File: config.mk
export PLATFORM = ihp-sg13g2
export DESIGN_NAME = timer_multi
export DESIGN_NICKNAME = d
export VERILOG_FILES = /design/src/rtl/timer_multi.sv
export SDC_FILE = /design/constraint.sdc
export NUM_CORES = 1
export LEC_CHECK = 0
export ABC_AREA = 1
export BUFFER_PORTS_ARGS = -buffer_cell sg13g2_buf_2
export CAP_MARGIN = 20
export CORE_MARGIN = 17
export CORE_UTILIZATION = 40
export DETAILED_ROUTE_END_ITERATION = 10
export PLACE_DENSITY = 0.57
export SLEW_MARGIN = 20
export SYNTH_ARGS = -nofsm -noshare
export SYNTH_HDL_FRONTEND = slang
export SYNTH_SLANG_ARGS = --single-unit
File: constraint.sdc
create_clock -name clk -period 2.9 [get_ports clk]
set_input_delay 0.435 -clock clk [delete_from_list [all_inputs] [get_ports clk]]
set_output_delay 0.435 -clock clk [all_outputs]
set_load 0.02 [all_outputs]
File: src/rtl/timer_multi.sv
// rtl/timer_multi.sv - multi-channel timer sharing one prescaler, with per-channel pulse and sticky irq
module timer_multi #(
    parameter int  N_CH    = 4,
    parameter int  WIDTH   = 32,
    parameter int  PRESC_W = 8,
    localparam int CH_W    = (N_CH > 1) ? $clog2(N_CH) : 1
) (
    input  logic               clk,
    input  logic               rst,
    input  logic               en,
    input  logic               presc_we,
    input  logic [PRESC_W-1:0] presc_val,
    input  logic               cfg_we,
    input  logic [CH_W-1:0]    cfg_ch,
    input  logic [WIDTH-1:0]   cfg_period,
    input  logic               cfg_oneshot,
    input  logic               cfg_arm,
    input  logic [N_CH-1:0]    irq_clr,
    output logic [N_CH-1:0]    pulse,
    output logic [N_CH-1:0]    running,
    output logic [N_CH-1:0]    irq_status
);

    typedef enum logic {
        IDLE = 1'b0,
        RUN  = 1'b1
    } ch_state_e;

    logic [PRESC_W-1:0] presc_reg_q, presc_reg_d;
    logic [PRESC_W-1:0] presc_cnt_q, presc_cnt_d;
    logic               tick;

    ch_state_e          state_q  [N_CH];
    ch_state_e          state_d  [N_CH];
    logic [WIDTH-1:0]   cnt_q    [N_CH];
    logic [WIDTH-1:0]   cnt_d    [N_CH];
    logic [WIDTH-1:0]   period_q [N_CH];
    logic [WIDTH-1:0]   period_d [N_CH];
    logic [N_CH-1:0]    mode_q, mode_d;
    logic [N_CH-1:0]    pulse_q, pulse_d;
    logic [N_CH-1:0]    irq_q, irq_d;

    // Shared prescaler: a load restarts the divider and suppresses the tick for that cycle
    always_comb begin
        presc_reg_d = presc_reg_q;
        presc_cnt_d = presc_cnt_q;
        tick        = 1'b0;
        if (presc_we) begin
            presc_reg_d = presc_val;
            presc_cnt_d = '0;
        end else if (en) begin
            if (presc_cnt_q == presc_reg_q) begin
                tick        = 1'b1;
                presc_cnt_d = '0;
            end else begin
                presc_cnt_d = presc_cnt_q + PRESC_W'(1);
            end
        end
    end

    // Per-channel next state: a config write beats a same-cycle expiry, and expiry beats irq_clr
    always_comb begin
        mode_d  = mode_q;
        pulse_d = '0;
        irq_d   = irq_q & ~irq_clr;
        for (int i = 0; i < N_CH; i++) begin
            state_d[i]  = state_q[i];
            cnt_d[i]    = cnt_q[i];
            period_d[i] = period_q[i];
            if (cfg_we && (cfg_ch == CH_W'(i))) begin
                period_d[i] = cfg_period;
                mode_d[i]   = cfg_oneshot;
                cnt_d[i]    = '0;
                state_d[i]  = cfg_arm ? RUN : IDLE;
            end else if ((state_q[i] == RUN) && tick) begin
                if (cnt_q[i] >= period_q[i]) begin
                    cnt_d[i]   = '0;
                    pulse_d[i] = 1'b1;
                    irq_d[i]   = 1'b1;
                    if (mode_q[i]) begin
                        state_d[i] = IDLE;
                    end
                end else begin
                    cnt_d[i] = cnt_q[i] + WIDTH'(1);
                end
            end
        end
    end

    // Prescaler registers
    always_ff @(posedge clk) begin
        if (!rst) begin
            presc_reg_q <= '0;
            presc_cnt_q <= '0;
        end else begin
            presc_reg_q <= presc_reg_d;
            presc_cnt_q <= presc_cnt_d;
        end
    end

    // Channel state registers
    always_ff @(posedge clk) begin
        if (!rst) begin
            for (int i = 0; i < N_CH; i++) begin
                state_q[i]  <= IDLE;
                cnt_q[i]    <= '0;
                period_q[i] <= '0;
            end
            mode_q  <= '0;
            pulse_q <= '0;
            irq_q   <= '0;
        end else begin
            for (int i = 0; i < N_CH; i++) begin
                state_q[i]  <= state_d[i];
                cnt_q[i]    <= cnt_d[i];
                period_q[i] <= period_d[i];
            end
            mode_q  <= mode_d;
            pulse_q <= pulse_d;
            irq_q   <= irq_d;
        end
    end

    // Output mapping
    always_comb begin
        for (int i = 0; i < N_CH; i++) begin
            running[i] = (state_q[i] == RUN);
        end
    end

    assign pulse      = pulse_q;
    assign irq_status = irq_q;

endmodule

File: ihp-sg13g2_excerpts/config.mk
# Some lines of ihp-sg13g2/config.mk
# The design's config.mk overrides what is set with ?=.
export DONT_USE_CELLS += \
sg13g2_lgcp_1 \
sg13g2_sighold \
sg13g2_slgcp_1 \
sg13g2_dfrbp_2
export IO_PLACER_V ?= Metal2
export IO_PLACER_H ?= Metal3
export CORE_MARGIN ?= 17.5
export PLACE_DENSITY ?= 0.65
export MIN_ROUTING_LAYER    ?= Metal2
export MAX_ROUTING_LAYER    ?= Metal5
File: ihp-sg13g2_excerpts/tech.lef
# Some lines of ihp-sg13g2/lef/sg13g2_tech.lef
LAYER Metal2
  TYPE ROUTING ;
  DIRECTION VERTICAL ;
  PITCH 0.48 ;
  WIDTH 0.20 ;
END Metal2
LAYER Metal3
  TYPE ROUTING ;
  DIRECTION HORIZONTAL ;
  PITCH 0.42 ;
  WIDTH 0.20 ;
END Metal3
LAYER Metal4
  TYPE ROUTING ;
  DIRECTION VERTICAL ;
  PITCH 0.48 ;
  WIDTH 0.20 ;
END Metal4
LAYER Metal5
  TYPE ROUTING ;
  DIRECTION HORIZONTAL ;
  PITCH 0.42 ;
  WIDTH 0.20 ;
END Metal5
# Some lines of ihp-sg13g2/lef/sg13g2_stdcell.lef
SITE CoreSite
  CLASS CORE ;
  SIZE 0.48 BY 3.78 ;
END CoreSite
File: ihp-sg13g2_excerpts/setRC.tcl
# Some lines of ihp-sg13g2/setRC.tcl
# Resistance in kohm and capacitance in pF, per um of wire. Final timing uses extracted values instead.
set_layer_rc -layer Metal2 -resistance 2.53519E-03 -capacitance 1.69121E-04
set_layer_rc -layer Metal3 -resistance 1.54329E-03 -capacitance 1.82832E-04
set_layer_rc -layer Metal4 -resistance 6.31424E-04 -capacitance 1.66454E-04
set_layer_rc -layer Metal5 -resistance 6.84051E-04 -capacitance 8.57431E-05
set_wire_rc -signal -resistance 2.07259E-03 -capacitance 1.73072E-04
set_wire_rc -clock -resistance 2.48603E-03 -capacitance 1.44812E-04
File: ihp-sg13g2_excerpts/cells.lib
/* Excerpt of the cell library that the flow read, with its values unchanged. It holds, for a
   selection of cell families, the type with the most total area after synthesis of the first run.
   Some cells of the worst setup path after layout of the first run are included. Delay tables are
   given for some arcs of that path. Everything else is left out. */
/* ihp-sg13g2/lib/sg13g2_stdcell_typ_1p20V_25C.lib */
library (sg13g2_stdcell_typ_1p20V_25C) {
  delay_model : table_lookup;
  capacitive_load_unit (1,pf);
  leakage_power_unit : "1pW";
  time_unit : "1ns";
  voltage_unit : "1V";
  input_threshold_pct_fall : 50;
  input_threshold_pct_rise : 50;
  nom_temperature : 25;
  nom_voltage : 1.2;
  output_threshold_pct_fall : 50;
  output_threshold_pct_rise : 50;
  slew_lower_threshold_pct_fall : 20;
  slew_lower_threshold_pct_rise : 20;
  slew_upper_threshold_pct_fall : 80;
  slew_upper_threshold_pct_rise : 80;
  operating_conditions (sg13g2_stdcell_typ_1p20V_25C) {
    process : 1;
    temperature : 25;
    voltage : 1.2;
  }
  lu_table_template (TIMING_DELAY_7x7ds1) {
    variable_1 : input_net_transition;
    variable_2 : total_output_net_capacitance;
  }
  cell (sg13g2_dfrbpq_1) {
    area : 48.9888;
    cell_leakage_power : 510.516;
    pin (Q) {
      direction : "output";
      function : "IQ";
      max_capacitance : 0.3;
      timing () {
        related_pin : "CLK";
        timing_sense : non_unate;
        timing_type : rising_edge;
        cell_rise (TIMING_DELAY_7x7ds1) {
          index_1 ("0.0186, 0.0966, 0.174, 0.3294, 0.6408, 1.263, 2.5074");
          index_2 ("0.001, 0.0234, 0.039, 0.0648, 0.108, 0.18, 0.3");
          values ( \
            "0.156312, 0.221556, 0.264872, 0.336742, 0.456284, 0.655461, 0.98727", \
            "0.193883, 0.259702, 0.303134, 0.374646, 0.494267, 0.693571, 1.02603", \
            "0.219552, 0.28525, 0.328671, 0.400172, 0.519756, 0.718981, 1.05283", \
            "0.258003, 0.323679, 0.367198, 0.438686, 0.558207, 0.75734, 1.0894", \
            "0.313349, 0.378983, 0.422406, 0.494019, 0.613563, 0.812697, 1.14462", \
            "0.389671, 0.455303, 0.498808, 0.570266, 0.689911, 0.889149, 1.22102", \
            "0.492522, 0.55849, 0.601935, 0.673454, 0.793027, 0.992345, 1.32417" \
          );
        }
      }
    }
    pin (CLK) {
      direction : "input";
      capacitance : 0.00276968;
    }
    pin (D) {
      direction : "input";
      capacitance : 0.00141962;
    }
    pin (RESET_B) {
      direction : "input";
      capacitance : 0.00508666;
    }
    ff (IQ,IQN) {
      clear : "RESET_B'";
      clocked_on : "CLK";
      next_state : "D";
    }
  }
  cell (sg13g2_inv_1) {
    area : 5.4432;
    cell_leakage_power : 63.0032;
    pin (Y) {
      direction : "output";
      function : "!(A)";
      max_capacitance : 0.3;
    }
    pin (A) {
      direction : "input";
      capacitance : 0.00286745;
    }
  }
  cell (sg13g2_nand3_1) {
    area : 9.072;
    pin (Y) {
      direction : "output";
      function : "!(A*B*C)";
      max_capacitance : 0.3;
      timing () {
        related_pin : "A";
        timing_sense : negative_unate;
        timing_type : combinational;
        cell_fall (TIMING_DELAY_7x7ds1) {
          index_1 ("0.0186, 0.0966, 0.174, 0.3294, 0.6408, 1.263, 2.5074");
          index_2 ("0.001, 0.0234, 0.039, 0.0648, 0.108, 0.18, 0.3");
          values ( \
            "0.0439296, 0.180243, 0.273306, 0.426913, 0.684112, 1.11264, 1.82685", \
            "0.0694206, 0.217081, 0.310674, 0.464647, 0.722055, 1.15111, 1.86538", \
            "0.0856332, 0.252329, 0.347774, 0.502035, 0.759518, 1.18809, 1.90242", \
            "0.108146, 0.311207, 0.416124, 0.575859, 0.834069, 1.2623, 1.97746", \
            "0.140848, 0.401689, 0.527262, 0.708536, 0.98259, 1.41476, 2.12781", \
            "0.187646, 0.531913, 0.692326, 0.915855, 1.23504, 1.70455, 2.43509", \
            "0.254861, 0.712685, 0.926169, 1.21319, 1.61689, 2.17871, 2.99382" \
          );
        }
      }
    }
    pin (A) {
      direction : "input";
      capacitance : 0.00287977;
    }
    pin (B) {
      direction : "input";
      capacitance : 0.00300949;
    }
    pin (C) {
      direction : "input";
      capacitance : 0.00297917;
    }
  }
  cell (sg13g2_nor2_2) {
    area : 10.8864;
    pin (Y) {
      direction : "output";
      function : "!(A+B)";
      max_capacitance : 0.3;
      timing () {
        related_pin : "B";
        timing_sense : negative_unate;
        timing_type : combinational;
        cell_rise (TIMING_DELAY_7x7ds1) {
          index_1 ("0.0186, 0.0966, 0.174, 0.3294, 0.6408, 1.263, 2.5074");
          index_2 ("0.001, 0.0234, 0.039, 0.0648, 0.108, 0.18, 0.3");
          values ( \
            "0.0310609, 0.0993172, 0.144975, 0.219761, 0.344584, 0.552478, 0.899323", \
            "0.0515849, 0.133242, 0.179925, 0.255235, 0.380412, 0.588677, 0.935714", \
            "0.062146, 0.161613, 0.212425, 0.289809, 0.415365, 0.623506, 0.970105", \
            "0.0767924, 0.204997, 0.266687, 0.354271, 0.486423, 0.696637, 1.04305", \
            "0.0960221, 0.26652, 0.346924, 0.456857, 0.612191, 0.839146, 1.19266", \
            "0.121341, 0.34647, 0.454533, 0.599503, 0.797765, 1.07213, 1.46405", \
            "0.153764, 0.45101, 0.594452, 0.790402, 1.05603, 1.41106, 1.90204" \
          );
        }
      }
    }
    pin (A) {
      direction : "input";
      capacitance : 0.00580332;
    }
    pin (B) {
      direction : "input";
      capacitance : 0.00560432;
    }
  }
  cell (sg13g2_o21ai_1) {
    area : 9.072;
    cell_leakage_power : 126.64;
    pin (Y) {
      direction : "output";
      function : "!((A1+A2)*B1)";
      max_capacitance : 0.3;
    }
    pin (A1) {
      direction : "input";
      capacitance : 0.00337155;
    }
    pin (A2) {
      direction : "input";
      capacitance : 0.0033406;
    }
    pin (B1) {
      direction : "input";
      capacitance : 0.00320963;
    }
  }
}
Yosys cells after proc, flatten, opt, wreduce, memory -nomap -nowiden --
Memory sizes are Yosys's and may differ from the RTL's. Index checks and enable logic that the tools add are counted.
Storage, ports and cells: output and inout port bits 12, flip-flop bits (word level) 28, memories kept 3, RAM bits 260, word-level logic and storage cells 127
Operators by class: muxes and demuxes 67, add/subtract/negate cells 5, magnitude comparators 4, bitwise gates (word level) 19, reduce and logical (&&, ||, !) cells 14, equal/unequal tests 4
Memory list:
- cnt_q | depth 4, width 32, read ports 4, clocked after memory_dff 0, wr ports 4, RTL line 35 | logic [WIDTH-1:0] cnt_q [N_CH];
- period_q | depth 4, width 32, read ports 4, clocked after memory_dff 0, wr ports 4, RTL line 37 | logic [WIDTH-1:0] period_q [N_CH];
- state_q | depth 4, width 1, read ports 4, clocked after memory_dff 0, wr ports 4, RTL line 33 | ch_state_e state_q [N_CH];
Operators by type and width (number):
- $mux W32 | 24
- $add A32 B1 Y32 const B | 4
- $ge A32 B32 Y1 | 4
- $mux W1 | 42
- $or A1 B1 Y1 | 12
- $reduce_or A3 Y1 | 4
- $add A8 B1 Y8 const B | 1
- $eq A8 B8 Y1 | 1
- $logic_and A1 B1 Y1 | 8
- $mux W8 | 1
- $not A1 Y1 | 5
- $and A4 B4 Y4 | 1
- $eq A2 B2 Y1 const B | 2
- $not A4 Y4 | 1
- $eq A2 B1 Y1 const B | 1
- $logic_not A2 Y1 | 1
- $reduce_or A2 Y1 | 1

Logic depth before layout (Yosys ltp) --
Gate-level depths: netlist of the first run.
word-level depth 8, depth in mapped cells 26, gate-level depth less buffers 25

Worst setup path after synthesis of the first run --
Ideal clock, no wire load.
path kind input-to-reg, start in en, end mem cnt_q[1][23], buffers on the path 1, library setup time 0.122 ns, data required time 2.778 ns, arrival time 2.293 ns, stages 21, setup slack 0.485 ns, path through buf_1 nand4_1 nor3_2 nand2_2 nor2_2 nand2_1 nor2_2 nand2_2 nor2_2 nand2_1 nor2_2 nand2_2 nor2_1 nand2_2 nor2_1 nand2_2 inv_1 nand3_1 nor2_1 xnor2_1 nor2_1
RTL lines:
- from (decl) | RTL line 10 | input logic en,
- to (decl) | RTL line 35

The excerpt's cells in the synthesized netlist of the first run --
Instances and area:
- dfrbpq_1 | number 288, area 14108.8 µm²
- inv_1 | number 332, area 1807.1 µm²
- o21ai_1 | number 196, area 1778.1 µm²
- nand3_1 | number 39, area 353.8 µm²
- nor2_2 | number 17, area 185.1 µm²
- types not in the excerpt (25) | number 1041, area 9183.9 µm²
- all cells | number 1913, area 27416.8 µm²

Slew, load and delay along the final worst setup path of the first run --
Loads are pin plus wire capacitance. Wire resistance can move a delay away from a plain table lookup.
Start of the path: path kind reg-to-reg, launch clock arrival 0.3088 ns
Arcs:
- dfrbpq_1 | arc CLK->Q, transitions rise->rise, wire delay to the input 0.0000 ns, input transition 0.0254 ns, load capacitance 0.0225 pF, cell delay 0.2221 ns, arrival at the output 0.5309 ns
- inv_4 | arc A->Y, transitions rise->fall, wire delay to the input 0.0002 ns, input transition 0.0980 ns, load capacitance 0.0144 pF, cell delay 0.0446 ns, arrival at the output 0.5756 ns
- nand2_2 | arc A->Y, transitions fall->rise, wire delay to the input 0.0001 ns, input transition 0.0294 ns, load capacitance 0.0044 pF, cell delay 0.0282 ns, arrival at the output 0.6038 ns
- o21ai_1 | arc B1->Y, transitions rise->fall, wire delay to the input 0.0000 ns, input transition 0.0339 ns, load capacitance 0.0042 pF, cell delay 0.0489 ns, arrival at the output 0.6528 ns
- nor2_1 | arc A->Y, transitions fall->rise, wire delay to the input 0.0000 ns, input transition 0.0458 ns, load capacitance 0.0045 pF, cell delay 0.0709 ns, arrival at the output 0.7237 ns
- nand3_1 | arc A->Y, transitions rise->fall, wire delay to the input 0.0000 ns, input transition 0.0577 ns, load capacitance 0.0064 pF, cell delay 0.0913 ns, arrival at the output 0.8150 ns
- nor3_2 | arc B->Y, transitions fall->rise, wire delay to the input 0.0000 ns, input transition 0.0799 ns, load capacitance 0.0068 pF, cell delay 0.1105 ns, arrival at the output 0.9255 ns
- nand2_2 | arc A->Y, transitions rise->fall, wire delay to the input 0.0001 ns, input transition 0.0909 ns, load capacitance 0.0650 pF, cell delay 0.2034 ns, arrival at the output 1.1290 ns
- nor3_2 | arc C->Y, transitions fall->rise, wire delay to the input 0.0044 ns, input transition 0.2025 ns, load capacitance 0.0221 pF, cell delay 0.1966 ns, arrival at the output 1.3300 ns
- nand2_2 | arc A->Y, transitions rise->fall, wire delay to the input 0.0002 ns, input transition 0.1871 ns, load capacitance 0.0152 pF, cell delay 0.1080 ns, arrival at the output 1.4382 ns
- nor2_2 | arc B->Y, transitions fall->rise, wire delay to the input 0.0001 ns, input transition 0.0812 ns, load capacitance 0.0104 pF, cell delay 0.0806 ns, arrival at the output 1.5189 ns
- inv_2 | arc A->Y, transitions rise->fall, wire delay to the input 0.0001 ns, input transition 0.0678 ns, load capacitance 0.0146 pF, cell delay 0.0494 ns, arrival at the output 1.5684 ns
- nor2_2 | arc B->Y, transitions fall->rise, wire delay to the input 0.0001 ns, input transition 0.0357 ns, load capacitance 0.0142 pF, cell delay 0.0774 ns, arrival at the output 1.6459 ns
- nand2_2 | arc A->Y, transitions rise->fall, wire delay to the input 0.0001 ns, input transition 0.0812 ns, load capacitance 0.0164 pF, cell delay 0.0840 ns, arrival at the output 1.7300 ns
- nor2_2 | arc B->Y, transitions fall->rise, wire delay to the input 0.0002 ns, input transition 0.0678 ns, load capacitance 0.0182 pF, cell delay 0.1029 ns, arrival at the output 1.8331 ns
- nand2_2 | arc A->Y, transitions rise->fall, wire delay to the input 0.0001 ns, input transition 0.0970 ns, load capacitance 0.0158 pF, cell delay 0.0878 ns, arrival at the output 1.9210 ns
- nor3_2 | arc C->Y, transitions fall->rise, wire delay to the input 0.0002 ns, input transition 0.0684 ns, load capacitance 0.0188 pF, cell delay 0.1432 ns, arrival at the output 2.0643 ns
- nand4_1 | arc B->Y, transitions rise->fall, wire delay to the input 0.0003 ns, input transition 0.1525 ns, load capacitance 0.0141 pF, cell delay 0.2229 ns, arrival at the output 2.2876 ns
- nor4_2 | arc D->Y, transitions fall->rise, wire delay to the input 0.0001 ns, input transition 0.1916 ns, load capacitance 0.0174 pF, cell delay 0.2117 ns, arrival at the output 2.4994 ns
- inv_1 | arc A->Y, transitions rise->fall, wire delay to the input 0.0002 ns, input transition 0.2129 ns, load capacitance 0.0062 pF, cell delay 0.0795 ns, arrival at the output 2.5790 ns
- nor2_2 | arc B->Y, transitions fall->rise, wire delay to the input 0.0000 ns, input transition 0.0562 ns, load capacitance 0.0081 pF, cell delay 0.0645 ns, arrival at the output 2.6436 ns
- nor2_1 | arc B->Y, transitions rise->fall, wire delay to the input 0.0001 ns, input transition 0.0554 ns, load capacitance 0.0072 pF, cell delay 0.0494 ns, arrival at the output 2.6930 ns
- nor2_2 | arc A->Y, transitions fall->rise, wire delay to the input 0.0001 ns, input transition 0.0440 ns, load capacitance 0.0022 pF, cell delay 0.0506 ns, arrival at the output 2.7436 ns
At the end point: arrival time 2.7437 ns, data required time 3.0921 ns, setup slack 0.3484 ns

==> flow_summary.toml, run 1 <==
[outcome]
status = "finished clean"

[timing]
maxSlewHeadroom = 0.837
drv_slew = 0
max_freq_ghz = 0.392
setup_violations = 0
finalSetupTns_ns = 0
drv_fanout = 0
grt_setup_unrepaired = "false"
finClkSkew_ns = 0.0108
hold_viol_final = 0
timing.final.crit_share = 0.880
worst_pin_slew_ns = 0.408
finalCriticalPeriod_ns = 2.55
setup_slack_ns = 0.348

[drt]
postRouteAntennaNets = 0
routed.top_layer = "Metal4"
drcViolationCount = 0
routedWlPerCell_um = 22.9
drt_iter0_markers = 607
drt_pre_antenna_iters = 4
wl_um = 53200
drt-metal2-wl_um = 27800
dr_wl_metal3_um = 24300
wl_metal4_um = 1140
route.vias.total = 13000
avgViaCountPerCell = 5.58

[floorplanning]
ios = 65
rows = 68
start_util = 0.409
die_area_um2 = 87500
nWellTaps = 0
die_width_um = 296
die_h_um = 296
coreArea_um2 = 67100

[hold_path]
hold_class = "reg -> reg"

[power_and_ir_drop]
power_leakage_nw = 2300
power.density_nw_per_um2 = 291
p_total_mw = 9.39
ir_drop_mv = 16.9

[logic_synthesis]
synth_compound_area_frac = 0.159
synth_top_flop_cell = "dfrbpq_1"
yosys.area_share.simple = 0.221
synth_xor_area_frac = 0.0185
synth_common_cells = "inv_1, dfrbpq_1, nor2_1"
synth_top_area_frac = 0.515
syn_area_per_cell_um2 = 14.3
yosys-top-cells-area = "dfrbpq_1, inv_1, o21ai_1, a21oi_1, nor2_1"
netlist_area_um2 = 27400
synth_mux_area_frac = 0
yosysTopAreaCell = "dfrbpq_1"
yosysUniqueCellTypes = 30
synth_comb_area_leader = "simple AND/OR/NAND/NOR gates"
ys_ff_latch = 288
seq_area_frac_synth = 0.515
yosysMostFrequentCell = "inv_1"
syn_inst = 1913
synth_warnings = 1

[critical_path]
cp_max_fo = 6
end_kind = "flip-flop"
critPathLaunchType = "flip-flop"
arrival_ns = 2.74
crit_type = "reg -> reg"
required_ns = 3.09
reg2reg_slack_ns = 0.35

[clock_tree]
cts_resized = 0
clock_sinks = 288
h-tree-depth = 3
clk_path_buf_depth = 3
post-cts-setup-buffer-count = 0
numCtsBuffers = 45
cts_hold_buf = 0
clkSlewWorstSetupHoldPaths_ns = 0.03
tritoncts = "done"
insertion_delay_ns = 0.32
root_buffer = "buf_8"

[global_route]
grt_start_max_net_pins = 9
antenna_found_initial = 0
grt_overflow = 0
grt_pass1_vias = 13200
grt_usage = 0.0792
grt_pass1_wl_um = 84100

[placed_design]
globalplace.congestion = 0.492
hpwl_um = 43000
post-place-ws_ns = 0.195
place.port_buffers = 64

[cells_and_area]
layout-drive-gt1-share = 0.0666
layout.nets = 2379
areaGrowthSynthToFinish_pct = 17.5
n_antenna_cell = 0

[job]
cap_violations = 0
final timing paths:
kind / start / end / cells past startpoint
max reg2reg: presc_cnt_q[2] / cnt_q[2][30] / 22
min reg2reg: period_q[0][0] / period_q[0][0] / 2
max: presc_cnt_q[2] / cnt_q[2][30] / 22
min: period_q[0][0] / period_q[0][0] / 2
critical path: stages, from the launching register on:
cell and delay, ns:
dfrbpq_1 0.22, inv_4 0.04, nand2_2 0.03, o21ai_1 0.05
nor2_1 0.07, nand3_1 0.09, nor3_2 0.11, nand2_2 0.20
nor3_2 0.20, nand2_2 0.11, nor2_2 0.08, inv_2 0.05
nor2_2 0.08, nand2_2 0.08, nor2_2 0.10, nand2_2 0.09
nor3_2 0.14, nand4_1 0.22, nor4_2 0.21, inv_1 0.08
nor2_2 0.06, nor2_1 0.05, nor2_2 0.05
through the flow:
step                utilization  instance area [µm²]  hold slack [ns]  cells
floorplan                     -                29500            0.269   2200
CTS                       0.480                32200            0.272   2327
finish                    0.480                32200            0.301   2328
detailed placement        0.450                30200            0.296   2278
global route              0.480                32200            0.275   2328
global placement          0.450                30200            0.287   2278
flip-flops by register name (all words and copies together), names as in the netlist:
signal / flops
cnt_q: 128
pulse: 4
presc_cnt_q: 8
period_q: 128
irq_status: 4
presc_reg_q: 8
state_q: 4
mode_q: 4
report_power, final:
part	internal (mW)	total, mW	switching, mW
clock network	2.22	3.42	1.19
logic	0.133	0.428	0.295
registers	5.50	5.55	0.0412
cell type report:
type                       count  area, µm²
fill                        4069      34900
sequential                   288      14100
multi-input combinational   1212      10900
tie                          288       2090
clock buffer                  49       2030
inverter                     336       1840
timing repair buffer         155       1240
cells in the final DEF (no fill, tap or decap), types with 40 or more instances in the layout:
cell type	n
inv_1	332
dfrbpq_1	288
tiehi	288
nor2_1	237
o21ai_1	196
a21oi_1	192
nand2_1	152
nor3_1	130
buf_1	90
buf_2	65
a22oi_1	64
buf_16	40
cell families (layout without fill, tap and decap cells):
| family | Yosys count | after routing |
|---|---|---|
| xor gates and xnor gates | 35 | 35 |
| other | 1 | 288 |
| and+or+nand+nor | 715 | 715 |
| DFF | 288 | 288 |
| buffers and inverters | 412 | 540 |
| AOI/OAI and AO/OA | 462 | 462 |
per-layer routing:
layer / GRT usage / vias up
Metal5: 0 / -
Metal4: 0.000437 / 0
Metal3: 0.133 / 198
Metal2: 0.189 / 5738
Metal1: - / 7059
No activity file was read; power rests on OpenSTA's default activity.
==> run 2: changes to the inputs <==
--- a/config.mk
+++ b/config.mk
@@ -8,7 +8,8 @@
 export ABC_AREA = 1
 export BUFFER_PORTS_ARGS = -buffer_cell sg13g2_buf_2
 export CAP_MARGIN = 20
-export CORE_MARGIN = 17
+export CORE_ASPECT_RATIO = 1.2
+export CORE_MARGIN = 20
 export CORE_UTILIZATION = 40
 export DETAILED_ROUTE_END_ITERATION = 10
 export PLACE_DENSITY = 0.57
==> constraint.sdc (replaced) <==
create_clock -name clk -period 2.77 [get_ports clk]
set_input_delay 0.4155 -clock clk [delete_from_list [all_inputs] [get_ports clk]]
set_output_delay 0.4155 -clock clk [all_outputs]
set_load 0.02 [all_outputs]
==> flow_summary.toml, run 2 (synthesized netlist as in run 1, its figures left out) <==
[placed_design]
place.port_buffers = 64
globalplace.congestion = 0.485
post-place-ws_ns = 0.119
hpwl_um = 42200
post-place-cells = 2286

[cells_and_area]
layout-drive-gt1-share = 0.0679
areaGrowthSynthToFinish_pct = 18.7
finalNonFillerCells = 2340
final_core_util = 0.481
layout.nets = 2391
layout_commonest_cell = "inv_1"
largestRegisters = "cnt_q (128), period_q (128)"
n_antenna_cell = 0
mostFrequentLayoutCells = "inv_1, dfrbpq_1, tiehi"

[timing]
finClkSkew_ns = 0.00476
drv_slew = 0
maxSlewHeadroom = 0.835
finalSetupTns_ns = 0
finalCriticalPeriod_ns = 2.44
max_freq_ghz = 0.410
timing.final.crit_share = 0.881
grt_setup_unrepaired = "false"
drv_fanout = 0
setup_slack_ns = 0.330
hold_viol_final = 0
setup_violations = 0
worst_pin_slew_ns = 0.414

[clock_tree]
clock_sinks = 288
tritoncts = "done"
root_buffer = "buf_16"
clk_path_buf_depth = 3
h-tree-depth = 3
clkSlewWorstSetupHoldPaths_ns = 0.03
numCtsBuffers = 45
insertion_delay_ns = 0.27

[critical_path]
reg2regPathDepth = 20
crit_type = "reg -> reg"
arrival_ns = 2.57
crit_family = "simple AND/OR/NAND/NOR gates"
worst_path_max_delay_cell = "dfrbpq_1"
rr_endpoint = "cnt_q[3][27]"
critPathLaunchType = "flip-flop"
reg2reg_slack_ns = 0.33
path_cells = "inv_4 -> nand2_2 -> o21ai_1 -> nor2_1 -> nand3_1 -> nor3_2 -> nand2_2 -> buf_8 -> buf_1 -> nor2_2 -> nand3_1 -> nor3_2 -> nand4_1 -> nor3_2 -> nand4_1 -> nor3_2 -> nand2_2 -> nor3_2 -> nor2_1 -> nor3_1"
end_kind = "flip-flop"
r2r-start = "presc_cnt_q[2]"
path_buf_inv = 3
max_stage_delay_ns = 0.23
required_ns = 2.90
cpMostUsedCell = "nor3_2"
cp_max_fo = 5

[drt]
postRouteAntennaNets = 0
route.vias.total = 12900
drt_pre_antenna_iters = 4
routedWlPerCell_um = 22.2
wl_um = 51900
avgViaCountPerCell = 5.50
drcViolationCount = 0
drt_iter0_markers = 649

[outcome]
status = "finished clean"

[power_and_ir_drop]
p_int_mw = 8.48
power.density_nw_per_um2 = 310
ir_drop_mv = 6.26
p_comb_frac = 0.044
swShare = 0.160
power_leakage_nw = 2300
power_frac_clock = 0.381
power.switching_mw = 1.62
seqPwrFrac = 0.575

[global_route]
grt_pass1_wl_um = 81700
grt.metal2_usage = 0.190
use_metal4 = 0.00149
grt_overflow = 0
use_metal3 = 0.117
grt.busiest_layer = "Metal2"
grt_usage = 0.0753
antenna_found_initial = 0
grt_pass1_vias = 12700
grt_start_max_net_pins = 9

[job]
cap_violations = 0

[hold_path]
whs_endpoint = "mode_q[1]"
hold_class = "reg -> reg"
whs_path_depth = 2
worstHoldStart = "mode_q[1]"

[floorplanning]
die_h_um = 327
coreArea_um2 = 67600
start_util = 0.405
ios = 65
die_area_um2 = 91200
nWellTaps = 0
rows = 75
die_width_um = 279
-- run 2: cell count changes in the layout (fill, tap and decap cells not counted), sizes merged --
cell / before / now
buf: 204 / 216
-- run 2: stage by stage --
stage	instance area (µm²)	hold WS [ns]	power [mW]
global route	32600	0.275	10.4
floorplan	29500	0.269	6.13
global placement	30300	0.283	6.29
detailed placement	30300	0.291	6.30
finish	32600	0.299	10.1
CTS	32500	0.282	10.2
-- run 2: routing by layer --
metal | share of wire | wire length [µm]
Metal4 | 0.026 | 1360
Metal2 | 0.55 | 28600
Metal3 | 0.42 | 22000
Metal5 | 0.000019 | 1
-- run 2: worst reg2reg max path: stages, from the launching register on --
cell,delay [ns]
dfrbpq_1,0.23
inv_4,0.05
nand2_2,0.03
o21ai_1,0.05
nor2_1,0.07
nand3_1,0.09
nor3_2,0.11
nand2_2,0.07
buf_8,0.09
buf_1,0.07
nor2_2,0.09
nand3_1,0.16
nor3_2,0.16
nand4_1,0.20
nor3_2,0.17
nand4_1,0.20
nor3_2,0.15
nand2_2,0.10
nor3_2,0.09
nor2_1,0.05
nor3_1,0.07
-- run 2: power groups by stage --
stage                     Sequential (mW)  Combinational (mW)  Clock, mW
final                                5.81               0.446       3.84
after global routing                 5.82               0.516       4.06
after CTS                            5.81               0.443       3.90
after detailed placement             5.85               0.441          0
after global placement               5.85               0.433          0
after floorplan                      5.84               0.298          0
-- run 2: what timing repair did --
item | CTS | global route
setup endpoints to repair | 0 | 2
gates resized for setup | 0 | 1
hold buffers | 0 | 0
setup buffers | 0 | 5
-- run 2: how the worst max path moves through the flow --
stage | startpoint | to | slack (ns) | cells after the start
5_1_grt | presc_cnt_q[2] | cnt_q[1][23] | 0.008 | 25
2_1_floorplan | en | cnt_q[1][23] | 0.37 | 21
4_1_cts | presc_cnt_q[2] | cnt_q[1][23] | 0.21 | 24
3_3_place_gp | en | cnt_q[1][23] | 0.16 | 21
6_report | presc_cnt_q[2] | cnt_q[3][27] | 0.33 | 20
3_5_place_dp | en | cnt_q[1][23] | 0.12 | 21
-- run 2: cell type report --
| type | count | area (µm²) |
|---|---|---|
| clock buffer | 49 | 2220 |
| fill | 4118 | 35100 |
| inverter | 336 | 1840 |
| multi-input combinational | 1212 | 10900 |
| sequential | 288 | 14100 |
| tie | 288 | 2090 |
| timing repair buffer | 167 | 1380 |
==> run 3: changes to the inputs <==
==> constraint.sdc (replaced) <==
create_clock -name clk -period 2.9 [get_ports clk]
set_input_delay 0.435 -clock clk [delete_from_list [all_inputs] [get_ports clk]]
set_output_delay 0.435 -clock clk [all_outputs]
set_load 0.02 [all_outputs]
==> flow_summary.toml, run 3 (synthesized netlist as in run 1, its figures left out) <==
[outcome]
status = "finished clean"

[drt]
wl_um = 52200
drt_pre_antenna_iters = 4
drt-metal2-wl_um = 28400
drt_iter0_markers = 614
routedWlPerCell_um = 22.3
wl_metal4_um = 1540
drcViolationCount = 0
route.vias.total = 12800
dr_wl_metal3_um = 22200
postRouteAntennaNets = 0
avgViaCountPerCell = 5.46

[timing]
hold_ws_ns = 0.295
worst_pin_slew_ns = 0.409
timing.final.crit_share = 0.880
finClkSkew_ns = 0.00793
finalCriticalPeriod_ns = 2.55
setup_violations = 0
max_freq_ghz = 0.392
maxSlewHeadroom = 0.837
drv_fanout = 0
finalSetupTns_ns = 0
grt_setup_unrepaired = "false"
drv_slew = 0
hold_viol_final = 0

[floorplanning]
rows = 75
ios = 65
die_width_um = 279
die_area_um2 = 91200
start_util = 0.405
coreArea_um2 = 67600
nWellTaps = 0
die_h_um = 327

[critical_path]
reg2regPathDepth = 22
critPathLaunchType = "flip-flop"
critPathLaunch = "presc_cnt_q[2]"
end_kind = "flip-flop"
r2r-start = "presc_cnt_q[2]"
worst_path_max_delay_cell = "nand4_1"
crit_family = "simple AND/OR/NAND/NOR gates"
rr_endpoint = "cnt_q[2][30]"
path_cells = "inv_4 -> nand2_2 -> o21ai_1 -> nor2_1 -> nand3_1 -> nor3_2 -> nand2_2 -> nor3_2 -> nand2_2 -> nor2_2 -> inv_2 -> nor2_2 -> nand2_2 -> nor2_2 -> nand2_2 -> nor3_2 -> nand4_1 -> nor4_2 -> inv_1 -> nor2_2 -> nor2_1 -> nor2_2"
arrival_ns = 2.70
reg2reg_slack_ns = 0.35
cp_max_fo = 6
max_stage_delay_ns = 0.24
required_ns = 3.05
path_buf_inv = 3
crit_type = "reg -> reg"

[job]
cap_violations = 0

[hold_path]
whs_path_depth = 2
whs_endpoint = "mode_q[1]"
worstHoldStart = "mode_q[1]"
hold_class = "reg -> reg"

[cells_and_area]
multi_input_area_um2 = 10900
final_core_util = 0.480
layout_commonest_cell = "inv_1"
layout.nets = 2389
largestRegisters = "cnt_q (128), period_q (128)"
n_antenna_cell = 0
nFillCells = 4098
regArea_um2 = 14100
layout-drive-gt1-share = 0.0663
finalNonFillerCells = 2338
mostFrequentLayoutCells = "inv_1, dfrbpq_1, tiehi"
finalInstanceArea_um2 = 32500
areaGrowthSynthToFinish_pct = 18.5

[placed_design]
post-place-cells = 2289
place.port_buffers = 64
hpwl_um = 42100
dpl_cell_area_um2 = 30300
globalplace.congestion = 0.486

[clock_tree]
numCtsBuffers = 45
clock_sinks = 288
insertion_delay_ns = 0.27
clkSlewWorstSetupHoldPaths_ns = 0.02
cts_hold_buf = 0
clk_path_buf_depth = 3
h-tree-depth = 3
post-cts-setup-buffer-count = 0
cts_resized = 0
root_buffer = "buf_16"
tritoncts = "done"

[power_and_ir_drop]
ir_drop_mv = 5.63
power.density_nw_per_um2 = 296
power_leakage_nw = 2310

[global_route]
grt_usage = 0.0764
antenna_found_initial = 0
grt_pass1_vias = 12800
grt_start_max_net_pins = 9
grt_overflow = 0
grt_pass1_wl_um = 83000
run 3: worst min-delay path, delay by kind of cell, from the launching register on:
family          cells  cell delay, ns
flops               1            0.16
buf+inv             1            0.05
compound gates      1            0.05
run 3: layout make-up:
class,instances,share of cell area
repair buffers,165,0.0405
clock buffers,49,0.0684
inverters,336,0.0566
multi-input cells,1212,0.336
flip-flops and latches,288,0.434
tie cells,288,0.0643
run 3: stage by stage:
stage	setup WS [ns]	power (mW)
6_report	0.348	9.63
3_3_place_gp	0.266	6.00
2_1_floorplan	0.485	5.86
5_1_grt	0.0259	9.92
4_1_cts	0.335	9.69
3_5_place_dp	0.216	6.01
run 3: where the power goes:
| part | switching, mW | internal [mW] | total (mW) |
|---|---|---|---|
| logic | 0.288 | 0.134 | 0.423 |
| registers | 0.0419 | 5.51 | 5.55 |
| clock network | 1.20 | 2.46 | 3.66 |
| total | 1.53 | 8.10 | 9.63 |
run 3: metal layers:
metal,part of all wire,vias to the layer above,global-route usage
Metal4,0.030,2,0.00177
Metal5,0.000077,-,0
Metal2,0.55,5477,0.194
Metal1,-,7074,-
Metal3,0.43,217,0.118
run 3: how the worst max path moves through the flow:
| stage | to | slack [ns] | cells after the start |
|---|---|---|---|
| final | cnt_q[2][30] | 0.35 | 22 |
| after global routing | cnt_q[1][23] | 0.03 | 24 |
| after global placement | cnt_q[1][23] | 0.27 | 21 |
| after CTS | cnt_q[2][30] | 0.34 | 22 |
| after detailed placement | cnt_q[1][23] | 0.22 | 21 |
| after floorplan | cnt_q[1][23] | 0.48 | 21 |
